## src/rtl/final_register_file_pkg.sv

```systemverilog
// final_register_file_pkg
//   Shared sizes and types for the hades-V integer register file.
//   XLEN       : architectural register width (32)
//   REG_COUNT  : number of architectural registers, x0 included (32)
//   REG_ADDR_W : width of a register index (5)
//   word_t, reg_addr_t : one register value / one register index
//   reg_array_t        : physical storage, x1..x31 only (x0 has no flops)
//   ZERO_REG           : index of the hard-wired zero register
package final_register_file_pkg;

    localparam int XLEN       = 32;
    localparam int REG_COUNT  = 32;
    localparam int REG_ADDR_W = 5;

    typedef logic [XLEN-1:0]       word_t;
    typedef logic [REG_ADDR_W-1:0] reg_addr_t;

    // Index range starts at 1 so that x0 simply does not exist in storage.
    typedef logic [REG_COUNT-1:1][XLEN-1:0] reg_array_t;

    localparam reg_addr_t ZERO_REG = 5'd0;

endpackage

```

## src/rtl/final_register_file_read_port.sv

```systemverilog
// final_register_file_read_port
//   One combinational read port of the register file.
//   Returns 0 for x0, otherwise the stored register selected by read_address.
//   Optional macro REGFILE_WRITE_BYPASS_EN: forward write_data when the
//   current write targets the register being read (write-first), except
//   while rst is asserted.
// Ports:
//   regs          in   storage array x1..x31
//   read_address  in   register index to read
//   rst           in   reset, suppresses forwarding
//   write_enable  in   write port enable (forwarding only)
//   write_address in   write port index   (forwarding only)
//   write_data    in   write port data    (forwarding only)
//   read_data     out  selected register value
module final_register_file_read_port
    import final_register_file_pkg::*;
(
    input  reg_array_t              regs,
    input  logic [REG_ADDR_W-1:0]   read_address,
    input  logic                    rst,
    input  logic                    write_enable,
    input  logic [REG_ADDR_W-1:0]   write_address,
    input  logic [XLEN-1:0]         write_data,
    output logic [XLEN-1:0]         read_data
);

    always_comb begin
        read_data = '0;
        if (read_address != ZERO_REG) begin
            read_data = regs[read_address];
`ifdef REGFILE_WRITE_BYPASS_EN
            // read_address is non-zero here, so an address match also
            // implies a non-zero write address: x0 is never forwarded.
            if (write_enable && !rst && (write_address == read_address)) begin
                read_data = write_data;
            end
`endif
        end
    end

`ifndef REGFILE_WRITE_BYPASS_EN
    // Write-port signals only matter for forwarding; fold them away here.
    logic unused_bypass_inputs;
    assign unused_bypass_inputs = ^{rst, write_enable, write_address, write_data};
`endif

endmodule

```

## src/rtl/final_register_file.sv

```systemverilog
// final_register_file
//   RV32I integer register file: 31 physical 32-bit registers (x1..x31),
//   x0 reads as zero. Two combinational read ports, one clocked write port.
//   Optional macro REGFILE_WRITE_BYPASS_EN enables same-cycle write-first
//   forwarding on both read ports; default build is read-first.
// Ports:
//   clk            in   write clock
//   rst            in   asynchronous active-high reset, clears x1..x31
//   read_address1  in   rs1 index
//   read_address2  in   rs2 index
//   write_address  in   rd index
//   write_enable   in   commit write_data to write_address on posedge clk
//   write_data     in   value to write
//   read_data1     out  contents of read_address1
//   read_data2     out  contents of read_address2
module final_register_file
    import final_register_file_pkg::*;
(
    input  logic                  clk,
    input  logic                  rst,
    input  logic [REG_ADDR_W-1:0] read_address1,
    input  logic [REG_ADDR_W-1:0] read_address2,
    input  logic [REG_ADDR_W-1:0] write_address,
    input  logic                  write_enable,
    input  logic [XLEN-1:0]       write_data,
    output logic [XLEN-1:0]       read_data1,
    output logic [XLEN-1:0]       read_data2
);

    reg_array_t regs;

    // Reset has priority over a coincident write; writes to x0 are dropped.
    always_ff @(posedge clk or posedge rst) begin
        if (rst) begin
            regs <= '0;
        end else if (write_enable && (write_address != ZERO_REG)) begin
            regs[write_address] <= write_data;
        end
    end

    final_register_file_read_port u_read_port1 (
        .regs          (regs),
        .read_address  (read_address1),
        .rst           (rst),
        .write_enable  (write_enable),
        .write_address (write_address),
        .write_data    (write_data),
        .read_data     (read_data1)
    );

    final_register_file_read_port u_read_port2 (
        .regs          (regs),
        .read_address  (read_address2),
        .rst           (rst),
        .write_enable  (write_enable),
        .write_address (write_address),
        .write_data    (write_data),
        .read_data     (read_data2)
    );

endmodule

```

## config.mk

```make
export PLATFORM = asap7
export DESIGN_NAME = final_register_file
export DESIGN_NICKNAME = d
export VERILOG_FILES = /design/src/rtl/final_register_file_pkg.sv /design/src/rtl/final_register_file_read_port.sv /design/src/rtl/final_register_file.sv
export SDC_FILE = /design/constraint.sdc
export NUM_CORES = 2
export LEC_CHECK = 0
export ABC_AREA = 0
export BUFFER_PORTS_ARGS = -buffer_cell BUFx2_ASAP7_75t_R
export CAP_MARGIN = 30
export CORE_UTILIZATION = 60
export CORNER = WC
export CTS_BUF_LIST = BUFx8_ASAP7_75t_R
export CTS_CLUSTER_SIZE = 8
export DETAILED_ROUTE_END_ITERATION = 10
export GPL_ROUTABILITY_DRIVEN = 0
export PLACE_DENSITY_LB_ADDON = 0.25
export REMOVE_ABC_BUFFERS = 1
export SYNTH_ARGS = -nofsm -noshare
export SYNTH_HDL_FRONTEND = slang
export SYNTH_SLANG_ARGS = --single-unit
```

## constraint.sdc

```tcl
# times in ps, capacitances in fF
create_clock -name clk -period 14470 [get_ports clk]
set_input_delay 723.5 -clock clk [delete_from_list [all_inputs] [get_ports clk]]
set_output_delay 723.5 -clock clk [all_outputs]
set_load 5 [all_outputs]
```

==> summary.md <==
| Metric | Value |
|---|---|
| CP max FO | `67` |
| Biggest regs | `regs x992` |
| Max IR drop VDD | `97.1 uV` |
| Register area share after synthesis | `0.401` |
| Fin crit share | `0.158` |
| Post-DP HPWL | `14.7 mm` |
| Ranking of synthesized cells by area | `DFFASRHQNx1 (40%), NAND2x1 (14%), OA21x2 (12%), OA211x2 (9.5%), BUFx2 (4.6%)` |
| Area after DPL | `958 um2` |
| Post-Route WL | `26.2 mm` |
| Num CTS Buffers | `143` |
| Count of cell types in the netlist | `24` |
| Slowest CP cell | `BUFx5` |
| Area delta synth->final | `5.03%` |
| Initial Util | `0.603` |
| Worst-Skew Late Latency | `152 ps` |
| Post-Syn Instances | `6852` |
| Area leader, netlist | `DFFASRHQNx1` |
| GRT Total Usage | `0.179` |
| CTS tree | `done` |
| N_diodes | `0` |
| Gates resized, CTS repair | `0` |
| Max Transition Viols Final | `0` |
| Fraction of layout cells with a size suffix above 1 | `0.344` |
| Final hold violations | `0` |
| Placed cells | `7728` |
| Grt total ovfl | `0` |
| Number of synthesized register bits | `992` |
| Max transition margin | `0.0548` |
| Sink Count | `992` |
| Max FFs per register | `992` |
| Setup_tns | `0 ps` |
| Vias in the first global route | `61300` |
| Synth warn | `1` |
| CP cell instances | `BUFx8 -> BUFx5 -> BUFx5 -> BUFx5 -> NAND2x1 -> OA211x2 -> OA21x2 -> OR4x1 -> AO31x2 -> BUFx2` |
| Endpoints failing setup | `0` |
| Yosys top cell area share | `0.401` |
| Worst EP required | `13747 ps` |
| Tmin final | `2293 ps` |
| Slew @ Worst Pin | `302 ps` |
| Die Height | `41.5 um` |
| Post-synthesis cell area | `938 um2` |
| Synth Area per Inst | `0.137 um2` |
| Most repeated library cell on the critical path | `BUFx5` |
| CP max stage delay | `139 ps` |
| Pwr Density | `213 mW/mm2` |
| Critical path arrival | `1570 ps` |
| First-pass GRT wire length | `37.8 mm` |
| Worst-path clk slew | `20 ps` |
| Status | `completed` |
| Port buffer count | `113` |
| Drt pass-1 iters | `5` |
| Largest net degree at the start of global routing | `88` |
| Post-route cell area | `985 um2` |
| Final Skew | `0 ps` |
| Max Freq | `0.436 GHz` |
| Reg with most FFs | `regs` |
| Final Worst Setup Slack | `12177 ps` |
| Post-place setup slack | `12232 ps` |
| Top-Level Pins | `114` |
| DR WL/cell | `3.32 um` |
| Commonest non-fill, non-tap cell in the layout | `NAND2x1` |
| Post-route insts no fill | `7899` |
| Die W | `41.5 um` |
| Pleak | `8850 nW` |
| Number of max-cap violations | `0` |
| Fillers | `8122` |
| Nature of the critical path endpoint | `primary output` |
| Via-to-Cell Ratio | `9.13` |
| DRC viols | `0` |
| Post-CTS Setup Repair Bufs | `0` |
| Hold Buf Count CTS | `0` |
| Hold Crit Class | `register to register` |
| NumNets Final | `7557` |
| Post-route ant nets | `0` |
| Startpoint types | `input port` |
| Total number of vias | `72100` |
| Die area | `0.00173 mm2` |
| Critical path class | `input port to primary output` |
| Commonest non-fill, non-tap cells in the layout | `NAND2x1 (1545), OA21x2 (1120), DFFASRHQNx1 (992), TIEHIx1 (992), OA211x2 (768)` |
| Root Buffer | `BUFx8` |
| H-tree Lvls | `4` |
| DRT iter0 DRCs | `2002` |
| Clock tree buffer depth | `3` |
| # rows | `146` |
| Core Region | `0.00156 mm2` |
| RSZ-0062 raised after global routing | `false` |
-- through the flow --
stage	hold slack [ps]	power (mW)	utilization
2_1_floorplan	100	0.153	-
3_3_place_gp	103	0.158	0.616
3_5_place_dp	102	0.159	0.616
4_1_cts	103	0.209	0.633
5_1_grt	105	0.215	0.633
6_report	103	0.210	0.633
-- cell usage after synthesis --
library cell	number
NAND2x1	1545
OA21x2	1120
DFFASRHQNx1	992
OA211x2	768
BUFx2	595
INVx1	463
AO21x1	416
AND2x2	134
OR4x1	134
OAI21x1	128
BUFx3	94
AND3x1	72
AO31x2	64
AOI211x1	64
AOI221x1	64
NOR2x1	64
OA221x2	64
BUFx4f	30
BUFx6f	12
NAND2x2	9
OR3x1	9
OR2x2	8
BUFx12f	2
TIEHIx1	1
-- critical path, delay by kind of cell --
family	cells	cell delay [ps]
compound gates	3	138
buf+inv	5	488
simple gates	2	85
-- logic make-up (layout without fill, tap and decap cells) --
| group | after synthesis | count (layout) | synth area share |
|---|---|---|---|
| AO/OA/AOI/OAI | 2688 | 2688 | 0.330 |
| buffers and inverters | 1196 | 886 | 0.0827 |
| flip-flops | 992 | 992 | 0.401 |
| other | 1 | 992 | 0.0000466 |
| AND/OR/NAND/NOR | 1975 | 1975 | 0.187 |
-- report_power, final --
group	total (mW)	switching [mW]	internal, mW
Clock	0.0507	0.0231	0.0270
Combinational	0.0688	0.0289	0.0343
Sequential	0.0907	0.0111	0.0768
-- metal layers --
metal  part of all wire  GRT usage  up-vias  wire, um
M1                    -          -    23900         -
M2                 0.29      0.420    39900      7680
M3                 0.49      0.370     7546     12900
M4                 0.18     0.0496      778      4810
M5                0.031     0.0364       21       822
M6              0.00088          0        4        23
M7              0.00084    0.00129        -        22
-- final cells by class --
class,instances,area [um2],share of cell area
multi-input combinational,4663,485,0.492
sequential,992,376,0.382
tie,992,43.4,0.0440
clock buffer,146,25.5,0.0259
timing repair buffer,252,23.0,0.0233
inverter,463,20.6,0.0209
tap,366,10.7,0.0108
clock inverter,25,1.60,0.00163
-- final timing paths --
| kind | end | cells after the start | from | slack (ps) |
|---|---|---|---|---|
| min in group asynchronous | regs[655] | 2 | rst | 612 |
| min reg2reg | regs[37] | 2 | regs[37] | 103 |
| max reg2reg | regs[915] | 2 | regs[915] | 14255 |
| max in group asynchronous | regs[872] | 6 | rst | 13226 |
| min | regs[37] | 2 | regs[37] | 103 |
| max | read_data2[2] | 10 | read_address2[0] | 12177 |
Power figures use the tool's default switching activity.
